## src/rtl/y_stream_sink.sv

```systemverilog
// Receive-side frame buffer for the convolver output stream: captures LENY signed
// samples, tracks their running sum and count, then holds the frame until released.
module y_stream_sink #(
  parameter int WIDTH = 8,
  parameter int LENY  = 5,
  parameter int ADDRY = 3
) (
  input  logic                   clk,
  input  logic                   reset,
  input  logic [WIDTH-1:0]       s_data_in_y,
  input  logic                   s_valid_y,
  output logic                   s_ready_y,
  input  logic                   hold_off,
  input  logic [ADDRY-1:0]       rd_addr,
  output logic [WIDTH-1:0]       rd_data,
  output logic                   frame_done,
  output logic [WIDTH+ADDRY-1:0] frame_sum,
  output logic [ADDRY-1:0]       sample_cnt,
  input  logic                   release_frame
);

  localparam int SUM_W = WIDTH + ADDRY;
  localparam logic [ADDRY-1:0] LAST_PTR = ADDRY'(LENY - 1);
  localparam logic [ADDRY:0]   LENY_W   = (ADDRY + 1)'(LENY);

  typedef enum logic {RECV, FULL} state_t;

  state_t           state_q;
  logic [ADDRY-1:0] wr_ptr_q;
  logic [SUM_W-1:0] frame_sum_q;
  logic [SUM_W-1:0] frame_sum_d;
  logic             frame_done_q;
  logic [WIDTH-1:0] rd_data_q;
  logic [WIDTH-1:0] mem_q [2**ADDRY];
  logic             accept;

  assign s_ready_y   = (state_q == RECV) && !hold_off && !reset;
  assign accept      = s_valid_y && s_ready_y;
  assign frame_sum_d = frame_sum_q + {{ADDRY{s_data_in_y[WIDTH-1]}}, s_data_in_y};

  // NOTE: sequential state uses non-blocking assignments so every register samples
  // pre-edge values; reset wins because accept is already gated by !reset.
  always_ff @(posedge clk) begin
    if (reset) begin
      state_q      <= RECV;
      wr_ptr_q     <= '0;
      frame_sum_q  <= '0;
      frame_done_q <= 1'b0;
    end else begin
      case (state_q)
        RECV: begin
          if (accept) begin
            frame_sum_q <= frame_sum_d;
            if (wr_ptr_q == LAST_PTR) begin
              wr_ptr_q     <= '0;
              state_q      <= FULL;
              frame_done_q <= 1'b1;
            end else begin
              wr_ptr_q <= wr_ptr_q + 1'b1;
            end
          end
        end
        FULL: begin
          if (release_frame) begin
            state_q      <= RECV;
            frame_done_q <= 1'b0;
            frame_sum_q  <= '0;
          end
        end
        default: state_q <= RECV;
      endcase
    end
  end

  // NOTE: the sample buffer is deliberately left out of reset; only the read
  // register is cleared. Reading before the write gives old-data on collisions.
  always_ff @(posedge clk) begin
    if (accept) begin
      mem_q[wr_ptr_q] <= s_data_in_y;
    end
    if (reset) begin
      rd_data_q <= '0;
    end else if ({1'b0, rd_addr} < LENY_W) begin
      rd_data_q <= mem_q[rd_addr];
    end else begin
      rd_data_q <= '0;
    end
  end

  // The write pointer doubles as the per-frame sample count.
  assign sample_cnt = wr_ptr_q;
  assign frame_sum  = frame_sum_q;
  assign frame_done = frame_done_q;
  assign rd_data    = rd_data_q;

endmodule

```

## config.mk

```make
export PLATFORM = ihp-sg13g2
export DESIGN_NAME = y_stream_sink
export DESIGN_NICKNAME = d
export VERILOG_FILES = /design/src/rtl/y_stream_sink.sv
export SDC_FILE = /design/constraint.sdc
export NUM_CORES = 1
export LEC_CHECK = 0
export BUFFER_PORTS_ARGS = -buffer_cell sg13g2_buf_2
export CORE_MARGIN = 18
export CORE_UTILIZATION = 46
export DETAILED_ROUTE_END_ITERATION = 7
export PLACE_DENSITY = 0.72
export SYNTH_ARGS = -nofsm -noshare
export SYNTH_HDL_FRONTEND = slang
export SYNTH_SLANG_ARGS = --single-unit
```

## constraint.sdc

```tcl
create_clock -name clk -period 2.3 [get_ports clk]
set_input_delay 0 -clock clk [delete_from_list [all_inputs] [get_ports clk]]
set_output_delay 0 -clock clk [all_outputs]
set_load 0.02 [all_outputs]
```

After elaboration in Yosys (flattened, before gate mapping):

Memories as Yosys holds them, arrays and structs flattened. A register that Yosys moved wholly into a read port is not among the register bits.
Index checks and enable logic that the tools add are counted.

* add/subtract/negate cells: 2
* $lt $le $gt $ge: 1
* eq/ne operators: 4
* reductions and logical operators: 9
* mux-type cells: 14
* bitwise gates (word level): 2

Operators by type and width (number)
* 11-bit two-way mux: 2
* 11-bit one-hot mux with 2 select lines: 1
* 11-bit adder: 1
* 1-bit two-way mux: 8
* 2-bit inequality test (second input constant): 2
* 1-bit one-hot mux with 2 select lines: 2
* 2-bit AND reduction: 2
* 3-bit by 1-bit adder with 3-bit output (second input constant): 1
* 3-bit equality test (second input constant): 1
* 1-bit logical AND: 3
* 3-bit less-than comparator (second input constant): 1
* 3-bit two-way mux: 1
* 3-bit AND reduction: 1
* 1-bit zero test: 2
* 2-bit by 1-bit inequality test with 1-bit output (second input constant): 1
* 1-bit NOT: 2
* 2-bit OR reduction: 1

* RAM bits: 64
* output and inout bits: 24
* memories kept: 1
* register bits after elaboration: 16

Memories
* mem_q: words 8, width 8, read ports 1, clocked after memory_dff 1, wr ports 1, RTL line 34 `logic [WIDTH-1:0] mem_q [2**ADDRY];`

Depth between registers and ports, before layout:

Gate-level depths: netlist of the first run.

* depth in word-level cells: 6
* depth in mapped cells: 10
* depth with buffers taken out: 8

Least setup slack after synthesis of the first run:

OpenSTA, ideal clock, no wires.

* path type: register -> register
* start point: register frame_sum_q[3] (netlist: frame_sum[3])
* end point: register frame_sum_q[10] (netlist: frame_sum[10])
* arrival time: 1296 ps
* setup time: 122 ps
* data required time: 2178 ps
* cell stages (with the launch flop): 9
* period minus slack after synthesis: 1418 ps
* buffers on the path: 0
* setup slack: 882 ps
* cell sequence: dfrbpq_1 -> nor2_1 -> nor3_1 -> a221oi_1 -> or2_1 -> nand3_1 -> a21o_1 -> nand3_1 -> mux2_1

* longest elaborated chain between the ends: 3

Ends and longest elaborated chain
* from (decl): RTL line 30 `logic [SUM_W-1:0] frame_sum_q;`
* from (signal assigned): RTL line 53 `frame_sum_q <= frame_sum_d;`
* 11-bit adder: RTL line 39 `assign frame_sum_d = frame_sum_q + {{ADDRY{s_data_in_y[WIDTH-1]}}, s_data_in_y};`
* 11-bit two-way mux: RTL line 52 `if (accept) begin`
* 11-bit one-hot mux with 2 select lines: RTL line 50 `case (state_q)`

Every way passes these cells. The select of a mux whose other input is x is not followed.
A chain may end at the register's enable or synchronous reset.

Worst setup path in the final report of the first run:

Ends and elaborated chain as after synthesis.

==> out/qor.txt, run 1 <==
WHS Endpoint = rd_data[0]$_SDFF_PP0_
TritonCTS clock tree = built
Max Cap Viol = 0
Metal3 Use GR = 0.0976
Initial antenna violation count = 0
Critical Path End Type = flip-flop
Sequential cell area fraction in the yosys report = 0.542
Worst slew pin tran = 0.513 ns
R2r setup slk = 0.73 ns
Flop and latch count out of synthesis = 64
Status = finished with violations
Crit path time final = 1.57 ns
Via count = 2392
Failing checks = max-fanout violations
Worst vdd ir = 2.43 mV
First-pass GRT wire length = 15600 um
Area contributors post-synth = dfrbpq_1 (54%), mux2_1 (8.5%), mux4_1 (5.3%)
Clock Pin Slew Worst Setup and Hold Paths = 0.03 ns
Row count = 29
Mapped Area = 0.00579 sq mm
H-tree levels = 4
Slew Viols, Final = 0
Antenna viol nets, final = 0
Number of max-fanout violations in the final report = 1
Reg-to-reg endpoint = frame_sum[10]$_SDFFE_PP0P_
Total negative slack = 0 ns
Cell taking the most area after synthesis = dfrbpq_1
Util after Layout = 0.576
Max_slew headroom = 0.795
# hold bufs at CTS = 8
Distinct cells, synth = 32
Largest net degree at the start of global routing = 17
Share of layout cells above drive strength 1 = 0.152
GP Congestion = 0.508
Top Ports = 40
Clock Latency Late Sink = 0.33 ns
HP Start = rd_addr[1]
Mapped Cells = 296
Die ar. = 0.0220 sq mm
Clk root buf = buf_4
Final net count = 439
Drt pass-1 iters = 4
Via density = 5.68
Total gr overflow = 0
DP Cell Count = 396
Crit path max fanout = 6
Leak = 0.365 uW
Metal2 usage = 0.168
Final Cycle Share = 0.681
Global Route Metal4 Usage = 0.00148
Reg2Reg Depth = 8
Number of global-route vias before repair = 2437
Crit path kind = reg2reg
Setup violators final = 0
Die height = 148 um
Layout Skew = 0.00281 ns
Hold Crit Depth = 4
CTS resizes = 0
Max Freq = 639 MHz
Worst EP required = 2.52 ns
Area growth syn-to-layout = 21.9%
Syn_area_per_cell = 19.6 sq um
Initial DRC count = 153
CP arrival = 1.79 ns
# port buffers = 39
Total core area = 0.0123 sq mm
Drt drc = 0
CTS Buffer Depth = 2
Die width = 148 um
Worst r2r src = frame_sum[3]$_SDFFE_PP0P_
Ant diodes = 0
Worst setup SP type = flip-flop
RSZ-0062 raised after global routing = no
CTS Buf Count = 17
# Taps = 0
Final Routed Wirelength = 9610 um
Ys flop type = dfrbpq_1
YS warnings = 1
Power density cells = 379 mW/mm^2
Clock Sinks = 64
Global-route usage over all layers = 0.0647
Hold WC Path Type = in2reg
Synth top area share = 0.542
Fin. Hold Viols = 0
Post-Layout Cell Count = 421
CP Launch Point = frame_sum[3]$_SDFFE_PP0P_
Layer with the highest usage = Metal2
Post-DP HPWL = 7420 um
Setup bufs post-CTS = 0
Initial core utilization = 0.472
WL/cell = 22.8 um
## through the flow
stage                     hold WS (ns)  setup slack (ns)  power, uW  instance area [sq um]
after floorplan                 0.0419             0.882       1800                   6250
after CTS                       0.0115             0.749       2690                   7060
final                           0.0277             0.734       2670                   7060
after global placement           0.185             0.815       1850                   6540
after detailed placement         0.194             0.757       1860                   6540
after global routing            0.0297             0.588       2770                   7060
## placed cells by master, fill, tap and decap left out, types with 2 or more instances in the layout
master,count
nand3_1,13
mux2_1,27
nor3_1,7
a22oi_1,12
nand2b_1,2
nand2_1,28
dfrbpq_1,64
xnor2_1,3
a21oi_1,11
a221oi_1,3
tiehi,64
nand3b_1,4
nor2_1,30
buf_2,39
o21ai_1,17
dlygate4sd3_1,8
nand4_1,5
buf_8,16
and2_1,3
buf_1,20
a21o_1,8
mux4_1,8
mux2_2,4
nor2_2,2
xor2_1,3
inv_1,8
or3_1,2
or2_1,4
or4_1,2
## metal layers
metal   vias to the layer above  wire, um  share of wire
Metal5                        -         0              0
Metal4                        0       308          0.032
Metal3                       48      4290           0.45
Metal2                     1052      5010           0.52
Metal1                     1292         -              -
## Yosys cell counts, types with 4 or more instances
cell type,instances
mux2_1,27
or2_1,4
buf_2,5
nand4_1,5
a21oi_1,11
inv_1,8
a22oi_1,12
dfrbpq_1,64
o21ai_1,17
buf_1,14
nand3b_1,4
mux2_2,4
mux4_1,8
nand3_1,13
nor3_1,7
nand2_1,28
nor2_1,30
a21o_1,8
## flip-flops by register name, summed over array words and instances, names as in the netlist
signal	count
mem_q	40
frame_sum	11
rd_data	8
sample_cnt	3
frame_done	1
state_q	1
## cells by family after synthesis
logic type / Yosys count / synth area share
mux: 39 / 0.151
xor+xnor: 6 / 0.0150
other cells: 1 / 0.00125
compound gates: 51 / 0.0915
buf+inv: 30 / 0.0436
flops: 64 / 0.542
simple gates: 105 / 0.156
## worst max-delay path: stages, from the launching register on
cell and delay [ns]:
dfrbpq_1 0.21, nor2_1 0.16, nor3_1 0.08, a221oi_1 0.24, or2_1 0.15, nand3_1 0.22, a21o_1 0.18, nand3_1 0.05
mux2_1 0.16
## power by group
part	internal [uW]	switching, uW
clock	523	299
combinational	102	101
sequential	1620	31.3
total	2240	431
## cell type report
class / count / area, sq um
multi-input cells: 201 / 2390
fillers: 655 / 5200
flip-flops and latches: 64 / 3140
tie cells: 64 / 464
clock buffers: 17 / 392
inverters: 8 / 43.5
repair buffers: 67 / 630
## how the worst max path moves through the flow
| stage | to | slack, ns | depth (start not counted) |
|---|---|---|---|
| finish | frame_sum[10]$_SDFFE_PP0P_ | 0.73 | 8 |
| global route | frame_sum[10]$_SDFFE_PP0P_ | 0.59 | 8 |
| CTS | frame_sum[10]$_SDFFE_PP0P_ | 0.75 | 8 |
| detailed placement | frame_sum[10]$_SDFFE_PP0P_ | 0.76 | 8 |
| global placement | frame_sum[10]$_SDFFE_PP0P_ | 0.81 | 8 |
| floorplan | frame_sum[10]$_SDFFE_PP0P_ | 0.88 | 8 |
(Power assumes the default switching activity.)
==> inputs of run 2 (changes only) <==
Settings changed: PLACE_DENSITY 0.72 to 0.75.
Clock period 2.3 ns to 1.4 ns, I/O delays scaled along.
==> run 2 against run 1 <==
Net effect: the run ends with max-fanout violations, negative setup slack unresolved; highest routed layer unchanged; hold slack gained 0.020 ns; sequential power up 64%; worst setup slack lost 0.75 ns; combinational power rose by 74%; critical path type unchanged; sequential share of layout area is 1.1 points lower; die area did not move; non-clock buffer count up 19; clock skew down 0.00066 ns.
==> out/qor.txt, run 2 (synthesis results as in run 1) <==
Initial DRC count = 134
Crit path kind = reg2reg
Hold WC Path Type = in2reg
Max Cap Viol = 0
Number of global-route vias before repair = 2579
Failing checks = max-fanout violations, negative setup slack
CP Launch Point = frame_sum[3]$_SDFFE_PP0P_
Top Ports = 40
H-tree levels = 4
Crit path time final = 1.42 ns
Clock Latency Late Sink = 0.33 ns
HP Start = s_data_in_y[0]
Final Power = 4410 uW
GP Congestion = 0.518
Max_slew headroom = 0.896
Power density cells = 609 mW/mm^2
Placement Cell Area = 0.00665 sq mm
WL/cell = 23.7 um
Total core area = 0.0123 sq mm
Setup violators final = 2
Initial core utilization = 0.472
Row count = 29
Drt pass-1 iters = 4
Die height = 148 um
Share of layout cells above drive strength 1 = 0.177
Number of max-fanout violations in the final report = 1
CP arrival = 1.63 ns
Max Freq = 707 MHz
Ant diodes = 0
Die ar. = 0.0220 sq mm
Post-DP HPWL = 7830 um
Setup Slack @ Placement = -0.0245 ns
Post-route design area = 0.00724 sq mm
Max reg flops = 40
Slew Viols, Final = 0
First-pass GRT wire length = 16600 um
Die width = 148 um
Clock Pin Slew Worst Setup and Hold Paths = 0.03 ns
Worst setup SP type = flip-flop
Leak = 0.352 uW
Worst r2r src = frame_sum[3]$_SDFFE_PP0P_
Final Routed Wirelength = 10400 um
RSZ-0062 raised after global routing = yes
CTS Buf Count = 17
Antenna viol nets, final = 0
Worst EP required = 1.61 ns
Crit path max fanout = 5
Fin. Hold Viols = 0
Clock Sinks = 64
Final Cycle Share = 1.01
Worst slew pin tran = 0.260 ns
Largest reg by FF count = mem_q
# Taps = 0
Layout Skew = 0.00214 ns
Most frequent cells in the layout = tiehi (64), dfrbpq_1 (63), buf_2 (45)
Status = finished with violations
Drt drc = 0
Worst vdd ir = 14.1 mV
CTS Buffer Depth = 2
Via count = 2516
Clk root buf = buf_4
Fill count = 659
# port buffers = 39
Global-route usage over all layers = 0.0676
Final net count = 458
Via density = 5.72
Largest net degree at the start of global routing = 17
Commonest non-fill, non-tap cell in the layout = tiehi
Post-route worst setup slack = -0.0154 ns
Critical Path End Type = flip-flop
Initial antenna violation count = 0
TritonCTS clock tree = built
Total gr overflow = 0
Area growth syn-to-layout = 25.0%
run 2: cell types whose count changed in the layout (fill, tap and decap cells not counted), sizes merged:
| cell | previous run | this run |
|---|---|---|
| dlygate4sd3 | 8 | 7 |
| buf | 76 | 96 |
run 2: critical path, cell delays in order, from the launching register on:
cell	delay, ns
dfrbpq_1	0.20
a22oi_1	0.16
buf_1	0.12
nand4_1	0.16
nand4_1	0.10
nand3_1	0.10
buf_4	0.11
buf_2	0.08
nand2_2	0.06
a21oi_1	0.04
or4_1	0.18
run 2: metrics by stage:
step	hold slack, ns	setup TNS [ns]	utilization	std cells
2_1_floorplan	0.0419	0	-	359
3_3_place_gp	0.199	0	0.543	411
3_5_place_dp	0.199	-0.0245	0.543	411
4_1_cts	0.0444	0	0.586	437
5_1_grt	0.0527	-0.369	0.590	440
6_report	0.0480	-0.0286	0.590	440
run 2: where the power goes:
part	switching [uW]	total, uW	internal, uW
combinational	176	352	176
sequential	54.2	2710	2660
clock	484	1340	859
run 2: area by class of cell:
class,instances,area (sq um),area share
Sequential cell,64,3140,0.434
Multi-Input combinational cell,201,2410,0.334
Timing Repair Buffer,86,784,0.108
Tie cell,64,464,0.0642
Clock buffer,17,392,0.0542
Inverter,8,43.5,0.00602
run 2: path summary, 6_finish.rpt:
path	endpoint	cells after the start	slack [ns]
setup reg to reg	frame_sum[8]$_SDFFE_PP0P_	10	-0.02
hold reg to reg	mem_q[3][7]$_DFFE_PP_	2	0.29
hold / removal	frame_sum[0]$_SDFFE_PP0P_	4	0.05
setup / recovery	frame_sum[8]$_SDFFE_PP0P_	10	-0.02
run 2: per-layer routing:
metal	GRT usage	wire (um)
Metal5	0	0
Metal4	0.000211	249
Metal3	0.102	4390
Metal2	0.178	5770
run 2: what timing repair did:
item                                    CTS  global route
pin swaps                                 1             8
resized for setup                         0             9
hold buffers                              7             0
hold endpoints to repair                 17             0
setup buffers                             2             3
endpoints found under the setup margin    2             6
==> inputs of run 3 (changes only) <==
Settings changed: PLACE_DENSITY 0.75 to 0.72.
Clock period 1.4 ns to 1.7 ns, I/O delays scaled along.
==> run 3 against run 2 <==
Net effect: the flow finishes with violations (max-fanout violations); die area is the same; wire length shrank 6.7%; sequential share of layout area grew 1.3 points; largest power group unchanged; highest routed layer unchanged.
==> out/qor.txt, run 3 (synthesis results as in run 1) <==
Layer with the highest usage = Metal2
Via count = 2358
Worst setup SP type = flip-flop
Clock Latency Late Sink = 0.33 ns
First-pass GRT wire length = 15900 um
Leak = 0.362 uW
Crit path time final = 1.56 ns
Setup Slack @ Placement = 0.159 ns
Max Cap Viol = 0
CP arrival = 1.78 ns
Post-route worst setup slack = 0.136 ns
Via density = 5.64
Global-route usage over all layers = 0.0655
Crit path kind = reg2reg
CTS Buf Count = 17
Setup violators final = 0
Crit path max-delay cell type = nand3b_1
Most frequent cells in the layout = dfrbpq_1 (64), tiehi (64), buf_2 (44)
Final net count = 436
Final hold slack = 0.0466 ns
Max_slew headroom = 0.766
Worst vdd ir = 4.71 mV
Layout Skew = 0.00301 ns
Crit path max fanout = 7
Total core area = 0.0123 sq mm
R2r setup slk = 0.14 ns
Share of layout cells above drive strength 1 = 0.165
# Taps = 0
Final Routed Wirelength = 9710 um
Row count = 29
GP Congestion = 0.512
Max Freq = 640 MHz
Die width = 148 um
Number of global-route vias before repair = 2544
Total negative slack = 0 ns
Post-DP HPWL = 7540 um
Family with the most delay on the worst path = simple AND/OR/NAND/NOR gates
Ant diodes = 0
Die height = 148 um
Final Cycle Share = 0.920
Setup bufs post-CTS = 0
Power density cells = 514 mW/mm^2
WP buf/inv = 0
Die ar. = 0.0220 sq mm
Metal3 Use GR = 0.103
Cell Chain, Critical Path = nor2_1 > nor3_1 > a221oi_1 > or2_1 > nand3b_1 > a21o_1 > nand3_1 > mux2_1
H-tree levels = 4
Initial DRC count = 106
Total gr overflow = 0
Clock Sinks = 64
Max reg flops = 40
Initial core utilization = 0.472
Critical Path End Type = flip-flop
Number of max-fanout violations in the final report = 1
RSZ-0062 raised after global routing = no
WL/cell = 23.2 um
Initial antenna violation count = 0
Antenna viol nets, final = 0
Clk root buf = buf_4
Top Ports = 40
Worst slew pin tran = 0.586 ns
Failing checks = max-fanout violations
CP max stage delay = 0.26 ns
Area growth syn-to-layout = 21.4%
Status = finished with violations
TritonCTS clock tree = built
# port buffers = 39
Worst EP required = 1.91 ns
Slew Viols, Final = 0
CTS resizes = 0
Largest reg by FF count = mem_q
Fin. Hold Viols = 0
Metal2 usage = 0.165
Clock Pin Slew Worst Setup and Hold Paths = 0.03 ns
CTS Buffer Depth = 2
Global Route Metal4 Usage = 0.00169
Drt pass-1 iters = 4
Largest net degree at the start of global routing = 17
Hold WC Path Type = in2reg
Drt drc = 0
run 3: cell count changes in the layout (fill, tap and decap cells not counted):
cell,before,now
buf_1,32,14
buf_2,45,44
buf_4,3,1
dfrbpq_1,63,64
dfrbpq_2,1,0
dlygate4sd3_1,7,6
nand2_1,27,28
nand2_2,2,1
nor2_1,27,30
nor2_2,5,2
nor3_1,6,7
nor3_2,2,1
run 3: final timing paths:
path,from,to,cells past startpoint
setup / recovery,frame_sum[3]$_SDFFE_PP0P_,frame_sum[10]$_SDFFE_PP0P_,8
hold / removal,rd_addr[0],rd_data[0]$_SDFF_PP0_,4
setup reg to reg,frame_sum[3]$_SDFFE_PP0P_,frame_sum[10]$_SDFFE_PP0P_,8
hold reg to reg,mem_q[2][7]$_DFFE_PP_,mem_q[2][7]$_DFFE_PP_,2
run 3: layout make-up:
| class | count | area, sq um |
|---|---|---|
| inverter | 8 | 43.5 |
| sequential | 64 | 3140 |
| timing repair buffer | 64 | 599 |
| tie | 64 | 464 |
| fill | 674 | 5230 |
| multi-input combinational | 201 | 2390 |
| clock buffer | 17 | 392 |
run 3: report_power, final:
part	switching, uW	internal, uW
Sequential	43.6	2190
Clock	397	707
Combinational	139	135
Total	579	3030
run 3: stage by stage:
stage / util / instances / area, sq um / total power [uW]
2_1_floorplan: - / 359 / 6250 / 2440
3_3_place_gp: 0.533 / 395 / 6540 / 2500
3_5_place_dp: 0.533 / 395 / 6540 / 2520
4_1_cts: 0.573 / 418 / 7030 / 3640
5_1_grt: 0.573 / 418 / 7030 / 3740
6_report: 0.573 / 418 / 7030 / 3610
run 3: layer usage:
metal / vias up / wire length (um) / share of wire
Metal1: 1282 / - / -
Metal2: 1024 / 5020 / 0.52
Metal3: 52 / 4350 / 0.45
Metal4: 0 / 340 / 0.035
Metal5: - / 0 / 0
run 3: repair_timing:
action	4_1_cts	5_1_grt
endpoints found under the hold margin	23	0
hold buffers	6	0
endpoints found under the setup margin	0	1
run 3: worst reg2reg max path: stages (launching register included):
cell and delay (ns):
dfrbpq_1 0.21, nor2_1 0.15, nor3_1 0.09, a221oi_1 0.24
or2_1 0.13, nand3b_1 0.26, a21o_1 0.17, nand3_1 0.05
mux2_1 0.16
